## config.mk

```make
export PLATFORM = ihp-sg13g2
export DESIGN_NAME = console_writer
export DESIGN_NICKNAME = d
export VERILOG_FILES = /design/src/rtl/console_writer_pkg.sv /design/src/rtl/console_writer.sv
export SDC_FILE = /design/constraint.sdc
export NUM_CORES = 1
export LEC_CHECK = 0
export BUFFER_PORTS_ARGS = -buffer_cell sg13g2_buf_2
export CAP_MARGIN = 15
export CELL_PAD_IN_SITES_DETAIL_PLACEMENT = 1
export CELL_PAD_IN_SITES_GLOBAL_PLACEMENT = 1
export CORE_MARGIN = 20
export CORE_UTILIZATION = 47
export CTS_BUF_LIST = sg13g2_buf_2
export DETAILED_ROUTE_END_ITERATION = 10
export MAX_ROUTING_LAYER = Metal4
export PLACE_DENSITY = 0.85
export SLEW_MARGIN = 20
export SYNTH_ARGS = -nofsm -noshare
export SYNTH_HDL_FRONTEND = slang
export SYNTH_SLANG_ARGS = --single-unit
export TNS_END_PERCENT = 100
```

## constraint.sdc

```tcl
create_clock -name I_clock -period 1.4 [get_ports I_clock]
set_input_delay 0.07 -clock I_clock [delete_from_list [all_inputs] [get_ports I_clock]]
set_output_delay 0.07 -clock I_clock [all_outputs]
set_load 0.005 [all_outputs]
```

## src/rtl/console_writer_pkg.sv

```systemverilog
// Shared definitions for the text console: writer FSM states, control codes and
// the tile-memory address map used by both the writer and the scanout.
package console_writer_pkg;

    typedef logic [1:0] state_t;

    localparam state_t ST_IDLE    = 2'd0;
    localparam state_t ST_PUT     = 2'd1;
    localparam state_t ST_CLR_ROW = 2'd2;
    localparam state_t ST_CLR_ALL = 2'd3;

    localparam logic [7:0] CC_BS = 8'h08;
    localparam logic [7:0] CC_LF = 8'h0A;
    localparam logic [7:0] CC_FF = 8'h0C;
    localparam logic [7:0] CC_CR = 8'h0D;

    localparam logic [15:0] INDEX_BASE = 16'h4800;
    localparam logic [15:0] TILES_BASE = 16'h4000;

    // The index map is laid out 32 cells per row, so row*32+col is a plain concatenation.
    function automatic logic [15:0] cell_addr(input logic [15:0] base,
                                              input logic [4:0]  row,
                                              input logic [4:0]  col);
        return base + {6'b0, row, col};
    endfunction

endpackage

```

## src/rtl/console_writer.sv

```systemverilog
// Character-stream console writer: turns characters and control codes into
// tile-index writes, with row and full-screen clears.
module console_writer
    import console_writer_pkg::*;
#(
    parameter logic [15:0] P_index_base = INDEX_BASE,
    parameter int          P_cols       = 32,
    parameter int          P_rows       = 30,
    parameter logic [7:0]  P_fill       = 8'h20
) (
    input  logic        I_clock,
    input  logic        I_reset,
    input  logic [7:0]  I_char_data,
    input  logic        I_char_valid,
    output logic        O_char_ready,
    output logic [15:0] O_mem_addr,
    output logic [7:0]  O_mem_data,
    output logic        O_mem_write,
    input  logic        I_mem_wait,
    output logic [4:0]  O_cursor_col,
    output logic [4:0]  O_cursor_row,
    output logic        O_busy
);

    localparam logic [4:0]  COL_LAST = 5'(P_cols - 1);
    localparam logic [4:0]  ROW_LAST = 5'(P_rows - 1);
    localparam logic [10:0] LAST_ALL = 11'(P_cols * P_rows - 1);
    localparam logic [10:0] LAST_ROW = 11'(P_cols - 1);

    state_t      state;
    logic [4:0]  cur_col, cur_row;
    logic [4:0]  clr_col, clr_row;
    logic [10:0] clr_idx;
    logic        put_adv;
    logic        mem_write;
    logic [15:0] mem_addr;
    logic [7:0]  mem_data;

    logic [4:0]  cur_row_next;
    logic [4:0]  clr_col_next, clr_row_next;
    logic        clr_last;

    always_comb begin
        cur_row_next = (cur_row == ROW_LAST) ? 5'd0 : cur_row + 5'd1;
        clr_col_next = (clr_col == COL_LAST) ? 5'd0 : clr_col + 5'd1;
        clr_row_next = clr_row;
        if (clr_col == COL_LAST)
            clr_row_next = (clr_row == ROW_LAST) ? 5'd0 : clr_row + 5'd1;
        clr_last = (state == ST_CLR_ALL) ? (clr_idx == LAST_ALL) : (clr_idx == LAST_ROW);
    end

    // NOTE: all state uses non-blocking assignments so every branch below reads
    // pre-edge values; the reset branch is asynchronous and restarts the full clear.
    always_ff @(posedge I_clock or negedge I_reset) begin
        if (!I_reset) begin
            state     <= ST_CLR_ALL;
            cur_col   <= 5'd0;
            cur_row   <= 5'd0;
            clr_col   <= 5'd0;
            clr_row   <= 5'd0;
            clr_idx   <= 11'd0;
            put_adv   <= 1'b0;
            mem_write <= 1'b0;
            mem_addr  <= P_index_base;
            mem_data  <= P_fill;
        end else begin
            case (state)
                ST_IDLE: if (I_char_valid) begin
                    case (I_char_data)
                        CC_CR: cur_col <= 5'd0;
                        CC_LF: begin
                            cur_col   <= 5'd0;
                            cur_row   <= cur_row_next;
                            state     <= ST_CLR_ROW;
                            clr_idx   <= 11'd0;
                            clr_col   <= 5'd0;
                            clr_row   <= cur_row_next;
                            mem_addr  <= cell_addr(P_index_base, cur_row_next, 5'd0);
                            mem_data  <= P_fill;
                            mem_write <= 1'b1;
                        end
                        CC_FF: begin
                            cur_col   <= 5'd0;
                            cur_row   <= 5'd0;
                            state     <= ST_CLR_ALL;
                            clr_idx   <= 11'd0;
                            clr_col   <= 5'd0;
                            clr_row   <= 5'd0;
                            mem_addr  <= P_index_base;
                            mem_data  <= P_fill;
                            mem_write <= 1'b1;
                        end
                        CC_BS: if (cur_col != 5'd0) begin
                            cur_col   <= cur_col - 5'd1;
                            state     <= ST_PUT;
                            put_adv   <= 1'b0;
                            mem_addr  <= cell_addr(P_index_base, cur_row, cur_col - 5'd1);
                            mem_data  <= P_fill;
                            mem_write <= 1'b1;
                        end
                        default: begin
                            state     <= ST_PUT;
                            put_adv   <= 1'b1;
                            mem_addr  <= cell_addr(P_index_base, cur_row, cur_col);
                            mem_data  <= I_char_data;
                            mem_write <= 1'b1;
                        end
                    endcase
                end

                // The cursor only advances once the character write has landed.
                ST_PUT: if (!I_mem_wait) begin
                    if (put_adv && cur_col == COL_LAST) begin
                        cur_col   <= 5'd0;
                        cur_row   <= cur_row_next;
                        state     <= ST_CLR_ROW;
                        clr_idx   <= 11'd0;
                        clr_col   <= 5'd0;
                        clr_row   <= cur_row_next;
                        mem_addr  <= cell_addr(P_index_base, cur_row_next, 5'd0);
                        mem_data  <= P_fill;
                    end else begin
                        if (put_adv)
                            cur_col <= cur_col + 5'd1;
                        mem_write <= 1'b0;
                        state     <= ST_IDLE;
                    end
                end

                // Straight out of reset no write is pending yet; the first cycle raises the strobe.
                ST_CLR_ROW, ST_CLR_ALL: begin
                    if (!mem_write) begin
                        mem_write <= 1'b1;
                    end else if (!I_mem_wait) begin
                        if (clr_last) begin
                            mem_write <= 1'b0;
                            state     <= ST_IDLE;
                        end else begin
                            clr_idx  <= clr_idx + 11'd1;
                            clr_col  <= clr_col_next;
                            clr_row  <= clr_row_next;
                            mem_addr <= cell_addr(P_index_base, clr_row_next, clr_col_next);
                        end
                    end
                end
            endcase
        end
    end

    assign O_char_ready = (state == ST_IDLE);
    assign O_busy       = (state != ST_IDLE);
    assign O_mem_write  = mem_write;
    assign O_mem_addr   = mem_addr;
    assign O_mem_data   = mem_data;
    assign O_cursor_col = cur_col;
    assign O_cursor_row = cur_row;

endmodule

```

## ihp-sg13g2_excerpts/config.mk

```make
# Excerpt of ihp-sg13g2/config.mk
# The design's config.mk overrides what is set with ?=.
export DONT_USE_CELLS += \
sg13g2_lgcp_1 \
sg13g2_sighold \
sg13g2_slgcp_1 \
sg13g2_dfrbp_2
export IO_PLACER_V ?= Metal2
export IO_PLACER_H ?= Metal3
export CORE_MARGIN ?= 17.5
export PLACE_DENSITY ?= 0.65
export MIN_ROUTING_LAYER    ?= Metal2
export MAX_ROUTING_LAYER    ?= Metal5
```

## ihp-sg13g2_excerpts/tech.lef

```lef
# Excerpt of ihp-sg13g2/lef/sg13g2_tech.lef
LAYER Metal1
  TYPE ROUTING ;
  DIRECTION HORIZONTAL ;
  PITCH 0.42 ;
  WIDTH 0.16 ;
END Metal1
LAYER Metal2
  TYPE ROUTING ;
  DIRECTION VERTICAL ;
  PITCH 0.48 ;
  WIDTH 0.20 ;
END Metal2
LAYER Metal3
  TYPE ROUTING ;
  DIRECTION HORIZONTAL ;
  PITCH 0.42 ;
  WIDTH 0.20 ;
END Metal3
LAYER Metal4
  TYPE ROUTING ;
  DIRECTION VERTICAL ;
  PITCH 0.48 ;
  WIDTH 0.20 ;
END Metal4
LAYER Metal5
  TYPE ROUTING ;
  DIRECTION HORIZONTAL ;
  PITCH 0.42 ;
  WIDTH 0.20 ;
END Metal5
# Excerpt of ihp-sg13g2/lef/sg13g2_stdcell.lef
SITE CoreSite
  CLASS CORE ;
  SIZE 0.48 BY 3.78 ;
END CoreSite
```

## ihp-sg13g2_excerpts/setRC.tcl

```tcl
# Excerpt of ihp-sg13g2/setRC.tcl
# Resistance in kohm and capacitance in pF, per um of wire. Final timing uses extracted values instead.
set_layer_rc -layer Metal2 -resistance 2.53519E-03 -capacitance 1.69121E-04
set_layer_rc -layer Metal3 -resistance 1.54329E-03 -capacitance 1.82832E-04
set_layer_rc -layer Metal4 -resistance 6.31424E-04 -capacitance 1.66454E-04
set_layer_rc -layer Metal5 -resistance 6.84051E-04 -capacitance 8.57431E-05
set_wire_rc -signal -resistance 2.07259E-03 -capacitance 1.73072E-04
set_wire_rc -clock -resistance 2.48603E-03 -capacitance 1.44812E-04
```

## ihp-sg13g2_excerpts/cells.lib

```liberty
/* An excerpt, not the whole library; the values are those that the flow read. It holds, for a
   selection of cell families, the type with the most instances after synthesis of run 1. Some cells
   of the worst setup path after synthesis of run 1 are included. Delay tables are given for some
   arcs of that path, cut to the rows and columns near its slews and loads. Of an arc's conditions,
   only those that set its delay on the path are kept. Other cells, attributes and tables are
   omitted. */
/* ihp-sg13g2/lib/sg13g2_stdcell_typ_1p20V_25C.lib */
library (sg13g2_stdcell_typ_1p20V_25C) {
  delay_model : table_lookup;
  capacitive_load_unit (1,pf);
  leakage_power_unit : "1pW";
  time_unit : "1ns";
  voltage_unit : "1V";
  input_threshold_pct_fall : 50;
  input_threshold_pct_rise : 50;
  nom_temperature : 25;
  nom_voltage : 1.2;
  output_threshold_pct_fall : 50;
  output_threshold_pct_rise : 50;
  slew_lower_threshold_pct_fall : 20;
  slew_lower_threshold_pct_rise : 20;
  slew_upper_threshold_pct_fall : 80;
  slew_upper_threshold_pct_rise : 80;
  operating_conditions (sg13g2_stdcell_typ_1p20V_25C) {
    process : 1;
    temperature : 25;
    voltage : 1.2;
  }
  lu_table_template (TIMING_DELAY_7x7ds1) {
    variable_1 : input_net_transition;
    variable_2 : total_output_net_capacitance;
  }
  cell (sg13g2_a221oi_1) {
    area : 14.5152;
    pin (Y) {
      direction : "output";
      function : "!((A1*A2)+(B1*B2)+C1)";
      timing () {
        related_pin : "B1";
        timing_sense : negative_unate;
        timing_type : combinational;
        when : "(A1 * !A2 * B2 * !C1)";
        cell_rise (TIMING_DELAY_7x7ds1) {
          index_1 ("0.0186, 0.0966");
          index_2 ("0.001, 0.0234");
          values ( \
            "0.0954356, 0.296232", \
            "0.122105, 0.32595" \
          );
        }
      }
    }
    pin (A1) {
      direction : "input";
      capacitance : 0.00296655;
    }
    pin (A2) {
      direction : "input";
      capacitance : 0.00300247;
    }
    pin (B1) {
      direction : "input";
      capacitance : 0.00292453;
    }
    pin (B2) {
      direction : "input";
      capacitance : 0.00302059;
    }
    pin (C1) {
      direction : "input";
      capacitance : 0.0028559;
    }
  }
  cell (sg13g2_buf_1) {
    area : 7.2576;
    cell_leakage_power : 110.317;
    pin (X) {
      direction : "output";
      function : "A";
    }
    pin (A) {
      direction : "input";
      capacitance : 0.00226339;
    }
  }
  cell (sg13g2_buf_4) {
    area : 14.5152;
    pin (X) {
      direction : "output";
      function : "A";
      timing () {
        related_pin : "A";
        timing_sense : positive_unate;
        timing_type : combinational;
        cell_rise (TIMING_DELAY_7x7ds1) {
          index_1 ("0.0186, 0.0966");
          index_2 ("0.001, 0.0936");
          values ( \
            "0.0708627, 0.146472", \
            "0.112562, 0.189354" \
          );
        }
      }
    }
    pin (A) {
      direction : "input";
      capacitance : 0.00370215;
    }
  }
  cell (sg13g2_dfrbpq_1) {
    area : 48.9888;
    cell_leakage_power : 510.516;
    pin (Q) {
      direction : "output";
      function : "IQ";
      timing () {
        related_pin : "CLK";
        timing_sense : non_unate;
        timing_type : rising_edge;
        cell_rise (TIMING_DELAY_7x7ds1) {
          index_1 ("0.0186, 0.0966");
          index_2 ("0.001, 0.0234");
          values ( \
            "0.156312, 0.221556", \
            "0.193883, 0.259702" \
          );
        }
      }
    }
    pin (CLK) {
      direction : "input";
      capacitance : 0.00276968;
    }
    pin (D) {
      direction : "input";
      capacitance : 0.00141962;
    }
    pin (RESET_B) {
      direction : "input";
      capacitance : 0.00508666;
    }
    ff (IQ,IQN) {
      clear : "RESET_B'";
      clocked_on : "CLK";
      next_state : "D";
    }
  }
  cell (sg13g2_mux2_1) {
    area : 18.144;
    pin (X) {
      direction : "output";
      function : "(!S*A0)+(S*A1)";
      timing () {
        related_pin : "S";
        timing_sense : negative_unate;
        timing_type : combinational;
        when : "(A0 * !A1)";
        cell_fall (TIMING_DELAY_7x7ds1) {
          index_1 ("0.0186, 0.0966");
          index_2 ("0.001, 0.0234");
          values ( \
            "0.138607, 0.204684", \
            "0.171992, 0.237997" \
          );
        }
      }
    }
    pin (A0) {
      direction : "input";
      capacitance : 0.00278055;
    }
    pin (A1) {
      direction : "input";
      capacitance : 0.00288461;
    }
    pin (S) {
      direction : "input";
      capacitance : 0.00505031;
    }
  }
  cell (sg13g2_nand2_1) {
    area : 7.2576;
    cell_leakage_power : 81.2456;
    pin (Y) {
      direction : "output";
      function : "!(A*B)";
    }
    pin (A) {
      direction : "input";
      capacitance : 0.00288593;
    }
    pin (B) {
      direction : "input";
      capacitance : 0.00297812;
    }
  }
  cell (sg13g2_nor3_1) {
    area : 9.072;
    pin (Y) {
      direction : "output";
      function : "!(A+B+C)";
      timing () {
        related_pin : "C";
        timing_sense : negative_unate;
        timing_type : combinational;
        cell_fall (TIMING_DELAY_7x7ds1) {
          index_1 ("0.0186, 0.0966");
          index_2 ("0.001, 0.0234, 0.039");
          values ( \
            "0.0238641, 0.073307, 0.106512", \
            "0.0474234, 0.119443, 0.155677" \
          );
        }
      }
    }
    pin (A) {
      direction : "input";
      capacitance : 0.00301098;
    }
    pin (B) {
      direction : "input";
      capacitance : 0.00302226;
    }
    pin (C) {
      direction : "input";
      capacitance : 0.00289876;
    }
  }
  cell (sg13g2_o21ai_1) {
    area : 9.072;
    cell_leakage_power : 126.64;
    pin (Y) {
      direction : "output";
      function : "!((A1+A2)*B1)";
    }
    pin (A1) {
      direction : "input";
      capacitance : 0.00337155;
    }
    pin (A2) {
      direction : "input";
      capacitance : 0.0033406;
    }
    pin (B1) {
      direction : "input";
      capacitance : 0.00320963;
    }
  }
  cell (sg13g2_or4_1) {
    area : 14.5152;
    pin (X) {
      direction : "output";
      function : "(A+B+C+D)";
      timing () {
        related_pin : "A";
        timing_sense : positive_unate;
        timing_type : combinational;
        cell_rise (TIMING_DELAY_7x7ds1) {
          index_1 ("0.0186, 0.0966");
          index_2 ("0.001, 0.0234, 0.039");
          values ( \
            "0.06755, 0.137191, 0.181376", \
            "0.11063, 0.180118, 0.224318" \
          );
        }
      }
    }
    pin (A) {
      direction : "input";
      capacitance : 0.00258785;
    }
    pin (B) {
      direction : "input";
      capacitance : 0.00249715;
    }
    pin (C) {
      direction : "input";
      capacitance : 0.00246439;
    }
    pin (D) {
      direction : "input";
      capacitance : 0.00238229;
    }
  }
}
```

# Cells and area after synthesis of run 1, for the excerpt's cell types
[synth_cell_usage] lib_cell="o21ai_1" n=62 area_um2=562.5
[synth_cell_usage] lib_cell="dfrbpq_1" n=53 area_um2=2596.4
[synth_cell_usage] lib_cell="nand2_1" n=50 area_um2=362.9
[synth_cell_usage] lib_cell="buf_1" n=25 area_um2=181.4
[synth_cell_usage] lib_cell="mux2_1" n=22 area_um2=399.2
[synth_cell_usage] lib_cell="nor3_1" n=12 area_um2=108.9
[synth_cell_usage] lib_cell="buf_4" n=5 area_um2=72.6
[synth_cell_usage] lib_cell="or4_1" n=3 area_um2=43.5
[synth_cell_usage] lib_cell="a221oi_1" n=2 area_um2=29.0
[synth_cell_usage] lib_cell="other types (29)" n=212 area_um2=2128.0
[synth_cell_usage] lib_cell="total" n=446 area_um2=6484.3

# Cell delays on the worst setup path before layout of run 1
# No wires, ideal clock.
[synth_launch] kind="register -> register" launch_clk_at_ns=0.0000
[synth_path_arcs] lib_cell="dfrbpq_1" pins="CLK->Q" edges="rise->rise" input_transition_ns=0.0000 output_load_pF=0.0089 arc_delay_ns=0.1702
[synth_path_arcs] lib_cell="buf_4" pins="A->X" edges="rise->rise" input_transition_ns=0.0473 output_load_pF=0.0278 arc_delay_ns=0.1082
[synth_path_arcs] lib_cell="or4_1" pins="A->X" edges="rise->rise" input_transition_ns=0.0456 output_load_pF=0.0120 arc_delay_ns=0.1166
[synth_path_arcs] lib_cell="nor3_1" pins="C->Y" edges="rise->fall" input_transition_ns=0.0615 output_load_pF=0.0029 arc_delay_ns=0.0422
[synth_path_arcs] lib_cell="a221oi_1" pins="B1->Y" edges="fall->rise" input_transition_ns=0.0324 output_load_pF=0.0135 arc_delay_ns=0.2128
[synth_path_arcs] lib_cell="nand2b_1" pins="B->Y" edges="rise->fall" input_transition_ns=0.2357 output_load_pF=0.0028 arc_delay_ns=0.0940
[synth_path_arcs] lib_cell="nor2_1" pins="B->Y" edges="fall->rise" input_transition_ns=0.0564 output_load_pF=0.0087 arc_delay_ns=0.0942
[synth_path_arcs] lib_cell="buf_8" pins="A->X" edges="rise->rise" input_transition_ns=0.0949 output_load_pF=0.0510 arc_delay_ns=0.1127
[synth_path_arcs] lib_cell="mux2_1" pins="S->X" edges="rise->fall" input_transition_ns=0.0415 output_load_pF=0.0014 arc_delay_ns=0.1497
[synth_capture] t_arrival_ns=1.1006 required_ns=1.2780 path_slack_ns=0.1775

==> metrics.md, run 1 <==
| Metric | Value |
|---|---|
| Hpwl dp | `11300 um` |
| Min Hold Slack | `22.5 ps` |
| First-pass GRT wire length | `22900 um` |
| DR WL/cell | `27.9 um` |
| Synthesized area per cell | `14.5 sq um` |
| Fin nets | `547` |
| Die width | `157 um` |
| Share of the synthesized area in the top cell type | `40.0%` |
| Vias in the first global route | `3521` |
| Metal2 wire length | `8260 um` |
| Max-fanout violation count | `0` |
| # Taps | `0` |
| CTS root buffer | `buf_2` |
| Share of cells above drive strength 1 | `16.8%` |
| Worst slew pin tran | `242 ps` |
| Detail Route Antenna Nets | `0` |
| Metal3 wire length | `6200 um` |
| Gp weighted congestion | `0.602` |
| Critical path launch point type | `primary input` |
| Max-Cap Viols | `0` |
| CP Class | `in -> reg` |
| Skew final | `16.0 ps` |
| CTS tree | `done` |
| Worst skew pair latency | `280 ps` |
| Slew Limit Fails | `0` |
| IO buf count | `42` |
| Critical path peak fanout | `7` |
| Synthesis-to-finish area growth | `12.3%` |
| Final min period | `1390 ps` |
| Die area | `0.0248 sq mm` |
| Worst min path class | `in -> reg` |
| DR vias | `3463` |
| Leak | `0.349 uW` |
| Sink Count | `53` |
| Total track usage | `11.3%` |
| Final TNS setup | `0 ps` |
| Num rows | `30` |
| Reg clk slew, reported paths | `70 ps` |
| Vias per inst | `6.46` |
| Sequential fraction of the synthesis area | `40.0%` |
| Number of library cell types mapped by synthesis | `38` |
| Synth area leaders | `dfrbpq_1 (40%), o21ai_1 (8.7%), mux2_1 (6.2%)` |
| Placed Area | `0.00685 sq mm` |
| WP data required | `1560 ps` |
| Mapped Area | `0.00648 sq mm` |
| CORE AREA | `0.0133 sq mm` |
| Detailed Route Iter0 Violations | `217` |
| Main synth FF type | `dfrbpq_1` |
| Antenna violations before repair | `0` |
| #FFs+latches synth | `53` |
| Chip Height | `157 um` |
| DRC errors left | `0` |
| Worst vdd ir | `9.69 mV` |
| Final instance area | `0.00728 sq mm` |
| Post-Syn Instances | `446` |
| Total grt overflow | `0` |
| Final hold viol count | `0` |
| Fin crit share | `99.4%` |
| Max Freq | `719 MHz` |
| Ports | `49` |
| Yosys warnings | `1` |
| Diodes inserted | `0` |
| Critical path endpoint category | `flip-flop` |
| Router iterations before antenna repair | `4` |
| Total CTS buffers | `9` |
| Metal4 WL post-DR | `469 um` |
| Critical path arrival | `1550 ps` |
| Initial Utilization | `48.8%` |
| H-tree depth | `3` |
| Clock tree buffer depth | `2` |
| Worst relative slew slack | `90.3%` |
| Pwr dens | `787 mW/mm^2` |
| Pin count of the biggest net entering global routing | `9` |
| Run status | `completed` |
| Synth area leader | `dfrbpq_1` |
| Final WL | `14900 um` |
| Endpoints failing setup | `0` |
-- cell families (layout without fill, tap and decap cells) --
group / after synthesis / after routing / share of synthesized area [%]
AOI/OAI and AO/OA: 108 / 108 / 16.4
xor gates and xnor gates: 17 / 17 / 3.81
buffers and inverters: 66 / 152 / 8.76
DFF: 53 / 53 / 40.0
muxes: 22 / 22 / 6.16
other: 2 / 6 / 0.224
and+or+nand+nor: 178 / 178 / 24.6
-- cells in the mapped netlist (12+ instances only) --
cell type and instances:
and2_1 13, o21ai_1 62, nor2_1 23, inv_1 19
dfrbpq_1 53, nand2_1 50, xor2_1 12, nor3_1 12
nand3_1 24, a21oi_1 21, mux2_1 22, buf_1 25
buf_2 12
-- power by group --
part / total [uW] / internal [uW] / switching [uW]
combinational: 2430 / 1110 / 1320
clock: 464 / 135 / 329
sequential: 2840 / 2620 / 215
-- cell usage in the layout (no fill, tap or decap), types with 12 or more instances in the layout --
master | Yosys | final
buf_2 | 12 | 63
dfrbpq_1 | 53 | 48
inv_1 | 19 | 22
o21ai_1 | 62 | 62
nor2_1 | 23 | 22
mux2_1 | 22 | 22
xor2_1 | 12 | 12
nand2_1 | 50 | 50
a21oi_1 | 21 | 21
buf_1 | 25 | 53
nand3_1 | 24 | 24
-- registers in the layout, indices dropped and copies added (netlist names) --
name and flops:
clr_row 5, clr_idx 11, clr_col 5, O_mem_addr 10, O_cursor_row 5, O_mem_write 1, state 2, O_mem_data 8
put_adv 1, O_cursor_col 5
-- timing repair --
action | in CTS | in global routing
endpoints found under the setup margin | 18 | 48
hold buffers | 7 | 1
pin swaps | 0 | 8
endpoints found under the hold margin | 7 | 1
setup buffers | 1 | 14
gates resized for setup | 4 | 15
-- worst paths after layout --
kind / from / to / slack [ps] / depth (start not counted)
worst max-delay path: I_char_data[5] / clr_row[4]$_DFFE_PN0P_ / 8 / 9
max in group asynchronous: I_reset / clr_idx[5]$_DFFE_PN0P_ / 840 / 3
worst max register to register: clr_idx[2]$_DFFE_PN0P_ / O_mem_addr[5]$_DFFE_PN0P_ / 30 / 8
worst min register to register: O_mem_data[6]$_DFFE_PN0P_ / O_mem_data[6]$_DFFE_PN0P_ / 310 / 2
min in group asynchronous: I_reset / O_cursor_row[1]$_DFFE_PN0P_ / 60 / 1
worst min-delay path: I_char_data[0] / O_mem_data[0]$_DFFE_PN0P_ / 20 / 3
-- worst max-delay path, cell delays in order --
cell,delay [ps]
dlygate4sd3_1,370
buf_2,90
nor4_2,210
and4_1,220
a21oi_2,80
or2_2,180
nor2_2,80
buf_8,100
mux2_1,150
-- routing by layer --
layer	up-vias	track usage, %	share of wire, %
Metal5	-	-	0
Metal4	0	0	3.1
Metal3	102	11.8	42
Metal2	1631	21.8	55
Metal1	1730	-	-
-- final cells by class --
class | instances | area [sq um]
Sequential cell | 53 | 2610
Timing Repair Buffer | 120 | 1090
Fill cell | 967 | 6000
Clock buffer | 9 | 81.6
Clock inverter | 3 | 16.3
Tie cell | 6 | 43.5
Multi-Input combinational cell | 325 | 3340
Inverter | 20 | 111
-- stage by stage --
step / setup slack [ps] / std cells / utilization, % / total power, uW
after CTS: 5.64 / 521 / 53.5 / 5640
after global routing: -35.7 / 536 / 54.8 / 6050
after global placement: 42.5 / 501 / 51.6 / 5040
after floorplan: 177 / 450 / - / 4450
final: 8.27 / 536 / 54.8 / 5730
after detailed placement: -19.1 / 501 / 51.6 / 5130
No activity file was read; power rests on OpenSTA's default activity.
==> run 2, diff against run 1 <==
--- a/config.mk
+++ b/config.mk
@@ -14,7 +14,7 @@
 export CTS_BUF_LIST = sg13g2_buf_2
 export DETAILED_ROUTE_END_ITERATION = 10
 export MAX_ROUTING_LAYER = Metal4
-export PLACE_DENSITY = 0.85
+export PLACE_DENSITY = 0.93
 export SLEW_MARGIN = 20
 export SYNTH_ARGS = -nofsm -noshare
 export SYNTH_HDL_FRONTEND = slang
==> run 2 against run 1 <==
Against the previous run:
- the run now ends with negative setup slack unresolved
- die area did not move
- global-route usage rose by 0.47 points
- routed wire length grew 6.7%
- final area about the same
- sequential power barely moved
- combinational power hardly changed
- sequential share of layout area is essentially flat
- clock skew rose by 5.9 ps
- clock power rose by 2%
- hold slack improved by 140 ps
- flip-flop and latch count did not move
- critical path type unchanged
==> metrics.md, run 2 (synthesized netlist as in run 1, its figures left out) <==
| Metric | Value |
|---|---|
| Run status | `finished, violations left (was completed)` |
| Violated checks | `negative setup slack` |
| Worst relative slew slack | `85.9% (was 90.3%)` |
| Post-Route Utilization | `54.8% (about the same)` |
| Worst skew pair latency | `290 ps (was 280 ps)` |
| Worst Setup Slack, final | `-35.0 ps (was 8.27 ps)` |
| Final WL | `15900 um (was 14900 um)` |
| Die area | `0.0248 sq mm (unchanged)` |
| Share of cells above drive strength 1 | `16.7% (was 16.8%)` |
| Gate power share | `42.1% (was 42.4%)` |
| Total track usage | `11.7% (was 11.3%)` |
| Vias in the first global route | `3574 (was 3521)` |
| Final TNS setup | `-84.3 ps (was 0 ps)` |
| Final hold viol count | `0 (unchanged)` |
| Chip Height | `157 um (unchanged)` |
| WP data required | `1570 ps (was 1560 ps)` |
| Vias per inst | `6.67 (was 6.46)` |
| Max Freq | `697 MHz (was 719 MHz)` |
| Die width | `157 um (unchanged)` |
| Fin crit share | `102% (was 99.4%)` |
| Num rows | `30 (unchanged)` |
| Critical path endpoint category | `flip-flop (unchanged)` |
| P_sw | `1900 uW (was 1860 uW)` |
| IO buf count | `42 (unchanged)` |
| Hpwl dp | `11600 um (was 11300 um)` |
| Switching Share | `33.1% (was 32.5%)` |
| Final instance area | `0.00728 sq mm (about the same)` |
| Total CTS buffers | `9 (unchanged)` |
| Detail Route Antenna Nets | `0 (unchanged)` |
| Skew final | `21.9 ps (was 16.0 ps)` |
| Worst min path class | `in -> reg (unchanged)` |
| DR vias | `3554 (was 3463)` |
| Worst vdd ir | `12.6 mV (was 9.69 mV)` |
| Reg clk slew, reported paths | `80 ps (was 70 ps)` |
| Initial Utilization | `48.8% (unchanged)` |
| Max reg flops | `11 (unchanged)` |
| H-tree depth | `3 (unchanged)` |
| CTS tree | `done (unchanged)` |
| Most flop-heavy register | `clr_idx (unchanged)` |
| Slew Limit Fails | `0 (unchanged)` |
| Endpoints failing setup | `3 (was 0)` |
| Leak | `0.349 uW (about the same)` |
| CP Class | `in -> reg (unchanged)` |
| Max-Cap Viols | `0 (unchanged)` |
| Fin nets | `544 (was 547)` |
| Ports | `49 (unchanged)` |
| Router iterations before antenna repair | `4 (unchanged)` |
| Sink Count | `53 (unchanged)` |
| Critical path arrival | `1610 ps (was 1550 ps)` |
| Metal3 wire length | `6200 um (about the same)` |
| Synthesis-to-finish area growth | `12.2% (was 12.3%)` |
| DRC errors left | `0 (unchanged)` |
| Metal2 wire length | `8870 um (was 8260 um)` |
| Int Power | `3860 uW (was 3870 uW)` |
| Critical path peak fanout | `8 (was 7)` |
| DR WL/cell | `29.9 um (was 27.9 um)` |
| Diodes inserted | `0 (unchanged)` |
| Critical path launch point type | `primary input (unchanged)` |
| Placed Area | `0.00683 sq mm (was 0.00685 sq mm)` |
| Total grt overflow | `0 (unchanged)` |
| Max-fanout violation count | `0 (unchanged)` |
| Clock tree buffer depth | `2 (unchanged)` |
| # Taps | `0 (unchanged)` |
| Antenna violations before repair | `0 (unchanged)` |
| Clock share of power | `8.2% (was 8.1%)` |
| Sequential power share | `49.7% (was 49.5%)` |
| Final min period | `1430 ps (was 1390 ps)` |
| Metal4 WL post-DR | `858 um (was 469 um)` |
| Most frequent cells in the layout | `buf_2 (66), o21ai_1 (62), nand2_1 (50), dfrbpq_1 (49), buf_1 (45) (was buf_2 (63), o21ai_1 (62), buf_1 (53), nand2_1 (50), dfrbpq_1 (48))` |
| Commonest non-fill, non-tap cell in the layout | `buf_2 (unchanged)` |
| Detailed Route Iter0 Violations | `245 (was 217)` |
| Pwr dens | `792 mW/mm^2 (was 787 mW/mm^2)` |
| Pin count of the biggest net entering global routing | `9 (unchanged)` |
| Gp weighted congestion | `0.599 (was 0.602)` |
| Worst slew pin tran | `353 ps (was 242 ps)` |
| CORE AREA | `0.0133 sq mm (unchanged)` |
| CTS root buffer | `buf_2 (unchanged)` |
| First-pass GRT wire length | `23800 um (was 22900 um)` |
-- run 2: cell types whose count changed in the layout (fill, tap and decap cells not counted), sizes merged --
cell / previous run / this run
buf: 121 / 116
dlygate4sd3: 8 / 10
-- run 2: path summary, 6_finish.rpt --
kind / start / to / cells after the start / slack [ps]
worst max-delay path: I_char_data[2] / clr_idx[4]$_DFFE_PN0P_ / 10 / -30
worst min-delay path: I_mem_wait / state[1]$_DFFE_PN1P_ / 4 / 160
worst max register to register: O_cursor_col[0]$_DFFE_PN0P_ / O_mem_write$_DFFE_PN0P_ / 8 / -20
worst min register to register: O_mem_data[6]$_DFFE_PN0P_ / O_mem_data[6]$_DFFE_PN0P_ / 2 / 320
max in group asynchronous: I_reset / clr_idx[0]$_DFFE_PN0P_ / 4 / 540
min in group asynchronous: I_reset / O_mem_addr[0]$_DFFE_PN0P_ / 2 / 390
-- run 2: cell type report --
| cell class | count | area, sq um |
|---|---|---|
| clock buffers | 9 | 81.6 |
| clock inverters | 3 | 16.3 |
| fillers | 960 | 6000 |
| inverters | 20 | 111 |
| multi-input cells | 325 | 3320 |
| flip-flops and latches | 53 | 2600 |
| tie cells | 6 | 43.5 |
| repair buffers | 117 | 1100 |
-- run 2: critical path: stages --
cell,delay (ps)
dlygate4sd3_1,360
buf_2,130
xor2_1,180
and4_1,220
a21oi_2,80
or2_1,150
buf_2,140
buf_8,100
o21ai_1,110
o21ai_1,60
-- run 2: routing by layer --
layer   track usage [%]  share of wire [%]
Metal2             22.8                 56
Metal3             11.8                 39
Metal4            0.581                5.4
Metal5                -                  0
-- run 2: metrics by stage --
step	std cells	power [uW]	hold WS, ps	setup slack [ps]
floorplan	450	4450	166	177
global placement	497	5020	254	70.8
detailed placement	497	5140	266	-12.5
CTS	519	5630	13.1	11.5
global route	533	6080	148	-55.7
finish	533	5760	165	-35.0
-- run 2: power groups by stage --
stage / sequential (uW) / clock [uW] / combinational [uW]
global placement: 2870 / 0 / 2150
finish: 2860 / 474 / 2420
floorplan: 2790 / 0 / 1670
global route: 2900 / 535 / 2650
CTS: 2850 / 488 / 2290
detailed placement: 2900 / 0 / 2240
-- run 2: repair_timing --
| item | 4_1_cts | 5_1_grt |
|---|---|---|
| hold buffers | 8 | 2 |
| hold endpoints to repair | 8 | 4 |
| setup endpoints to repair | 19 | 43 |
| pin swaps | 1 | 10 |
| gates resized for setup | 4 | 16 |
| setup buffers | 2 | 12 |
==> run 3, diff against run 2 <==
--- a/config.mk
+++ b/config.mk
@@ -6,15 +6,15 @@
 export NUM_CORES = 1
 export LEC_CHECK = 0
 export BUFFER_PORTS_ARGS = -buffer_cell sg13g2_buf_2
-export CAP_MARGIN = 15
 export CELL_PAD_IN_SITES_DETAIL_PLACEMENT = 1
 export CELL_PAD_IN_SITES_GLOBAL_PLACEMENT = 1
 export CORE_MARGIN = 20
-export CORE_UTILIZATION = 47
+export CORE_UTILIZATION = 23
 export CTS_BUF_LIST = sg13g2_buf_2
 export DETAILED_ROUTE_END_ITERATION = 10
 export MAX_ROUTING_LAYER = Metal4
-export PLACE_DENSITY = 0.93
+export PLACE_DENSITY = 0.56
+export RECOVER_POWER = 100
 export SLEW_MARGIN = 20
 export SYNTH_ARGS = -nofsm -noshare
 export SYNTH_HDL_FRONTEND = slang
==> run 3 against run 2 <==
Against the previous run:
- largest cell class unchanged
- clock power barely moved
- highest routed layer unchanged
- sequential power about the same
- the flow now finishes without violations
- non-clock buffer count grew 10
- critical path depth down 3
- sequential share of layout area fell by 0.092 points
- largest power group unchanged
- routed wire length fell by 0.30%
- final cell count rose by 1.9%
- die area rose by 74%
- register-to-register slack improved by 70 ps
- first-iteration DRC count down 38%
- clock skew fell by 2.0 ps
==> metrics.md, run 3 (synthesized netlist as in run 1, its figures left out) <==
| Metric | Value |
|---|---|
| Worst relative slew slack | `85.1% (was 85.9%)` |
| Worst min path class | `in -> reg (unchanged)` |
| Critical path endpoint category | `flip-flop (unchanged)` |
| CP Class | `reg -> reg (was in -> reg)` |
| Sink Count | `53 (unchanged)` |
| CP cell instances | `buf_1 > and4_1 > a21oi_1 > nor2_1 > and2_2 > buf_1 > o21ai_1 (was dlygate4sd3_1 > buf_2 > xor2_1 > and4_1 > a21oi_2 > or2_1 > buf_2 > buf_8 > o21ai_1 > o21ai_1)` |
| Reg clk slew, reported paths | `90 ps (was 80 ps)` |
| Ports | `49 (unchanged)` |
| Detail Route Antenna Nets | `0 (unchanged)` |
| Worst vdd ir | `7.69 mV (was 12.6 mV)` |
| Die width | `208 um (was 157 um)` |
| Hpwl dp | `12600 um (was 11600 um)` |
| Hold_sp | `I_char_valid (was I_mem_wait)` |
| Critical path buffer and inverter count | `2 (was 4)` |
| Max reg flops | `11 (unchanged)` |
| Crit-path most repeated cell | `buf_1` |
| Chip Height | `208 um (was 157 um)` |
| Final hold viol count | `0 (unchanged)` |
| Max Freq | `739 MHz (was 697 MHz)` |
| CP max-delay cell | `dfrbpq_1 (was dlygate4sd3_1)` |
| CTS root buffer | `buf_2 (unchanged)` |
| Vias in the first global route | `3686 (was 3574)` |
| IO buf count | `42 (unchanged)` |
| Skew final | `19.9 ps (was 21.9 ps)` |
| Leak | `1.22 uW (was 0.349 uW)` |
| Most frequent cells in the layout | `buf_1 (91), o21ai_1 (62), nand2_1 (50), dfrbpq_1 (47), buf_2 (32) (was buf_2 (66), o21ai_1 (62), nand2_1 (50), dfrbpq_1 (49), buf_1 (45))` |
| Most flop-heavy register | `clr_idx (unchanged)` |
| Max-fanout violation count | `0 (unchanged)` |
| DR vias | `3358 (was 3554)` |
| Worst skew pair latency | `280 ps (was 290 ps)` |
| Commonest non-fill, non-tap cell in the layout | `buf_1 (was buf_2)` |
| Metal3 wire length | `7130 um (was 6200 um)` |
| Final TNS setup | `0 ps (was -84.3 ps)` |
| Total grt overflow | `0 (unchanged)` |
| Kind of cell with the highest combined delay on the critical path | `simple AND/OR/NAND/NOR gates (was buffers and inverters)` |
| Diodes inserted | `0 (unchanged)` |
| Synthesis-to-finish area growth | `12.7% (was 12.2%)` |
| Initial Utilization | `23.8% (was 48.8%)` |
| H-tree depth | `3 (unchanged)` |
| Worst Setup SP | `O_cursor_col[1]$_DFFE_PN0P_ (was I_char_data[2])` |
| Gp weighted congestion | `0.600 (was 0.599)` |
| Antenna violations before repair | `0 (unchanged)` |
| Critical path launch point type | `flip-flop (was primary input)` |
| Share of cells above drive strength 1 | `11.2% (was 16.7%)` |
| Total CTS buffers | `9 (unchanged)` |
| Pwr dens | `781 mW/mm^2 (was 792 mW/mm^2)` |
| Slowest cell delay on critical path | `260 ps (was 360 ps)` |
| WP data required | `1560 ps (was 1570 ps)` |
| Vias per inst | `6.18 (was 6.67)` |
| Detailed Route Iter0 Violations | `152 (was 245)` |
| RSZ-0062 raised after global routing | `true` |
| Num rows | `43 (was 30)` |
| Metal2 wire length | `8570 um (was 8870 um)` |
| Post-Route Utilization | `26.8% (was 54.8%)` |
| # Taps | `0 (unchanged)` |
| Run status | `completed (was finished, violations left)` |
| Worst slew pin tran | `374 ps (was 353 ps)` |
| Critical path peak fanout | `7 (was 8)` |
| CORE AREA | `0.0272 sq mm (was 0.0133 sq mm)` |
| Final min period | `1350 ps (was 1430 ps)` |
| Pin count of the biggest net entering global routing | `9 (unchanged)` |
| Slew Limit Fails | `0 (unchanged)` |
| Router iterations before antenna repair | `4 (unchanged)` |
| Fin nets | `554 (was 544)` |
| Fin crit share | `96.6% (was 102%)` |
| Total track usage | `6.92% (was 11.7%)` |
| Final WL | `15900 um (about the same)` |
| CTS tree | `done (unchanged)` |
| Min Hold Slack | `27.8 ps (was 165 ps)` |
| Critical path arrival | `1510 ps (was 1610 ps)` |
| Metal4 WL post-DR | `180 um (was 858 um)` |
| Reg-to-Reg Start | `O_cursor_col[1]$_DFFE_PN0P_ (was O_cursor_col[0]$_DFFE_PN0P_)` |
| First-pass GRT wire length | `24800 um (was 23800 um)` |
| Endpoints failing setup | `0 (was 3)` |
| Die area | `0.0432 sq mm (was 0.0248 sq mm)` |
| DRC errors left | `0 (unchanged)` |
| Clock tree buffer depth | `2 (unchanged)` |
| DR WL/cell | `29.3 um (was 29.9 um)` |
| Max-Cap Viols | `0 (unchanged)` |
-- run 3: cell type report --
class                   instances  area, sq um
tie cells                       6         43.5
clock inverters                 3         16.3
flip-flops and latches         53         2610
repair buffers                127         1100
clock buffers                   9         81.6
inverters                      20          112
fillers                      2075        19900
multi-input cells             325         3340
-- run 3: what timing repair did --
item	CTS	global route
pin swaps	1	7
resized for setup	2	22
hold buffers	6	3
endpoints found under the hold margin	6	3
setup buffers	0	10
endpoints found under the setup margin	7	46
-- run 3: where the power goes --
part / switching [uW] / internal (uW)
registers: 249 / 2620
logic: 1290 / 1080
clock network: 338 / 135
-- run 3: worst min-delay path, stage by stage --
cell,delay (ps)
buf_2,100
nand4_1,50
nand2_1,60
-- run 3: per-layer routing --
layer	share of wire [%]	track usage, %
Metal5	0	-
Metal4	1.1	0
Metal3	45	7.92
Metal2	54	12.6
-- run 3: worst paths after layout --
kind                       cells after the start  slack (ps)                         to
max                                            7          50  O_mem_data[0]$_DFFE_PN0P_
min                                            3          30        put_adv$_DFFE_PN0P_
max reg2reg                                    7          50  O_mem_data[0]$_DFFE_PN0P_
min reg2reg                                    2         310  O_mem_data[0]$_DFFE_PN0P_
max in group asynchronous                      4         420     clr_row[1]$_DFFE_PN0P_
min in group asynchronous                      2         420  O_mem_addr[5]$_DFFE_PN0P_
-- run 3: through the flow --
step	instance area, sq um	power, uW	cells	worst slack (ps)
final	7310	5710	543	47.2
after global routing	7310	6110	543	-23.9
after CTS	7140	5690	530	1.40
after detailed placement	6930	5220	512	15.1
after global placement	6930	5160	512	14.4
after floorplan	6510	4450	450	177
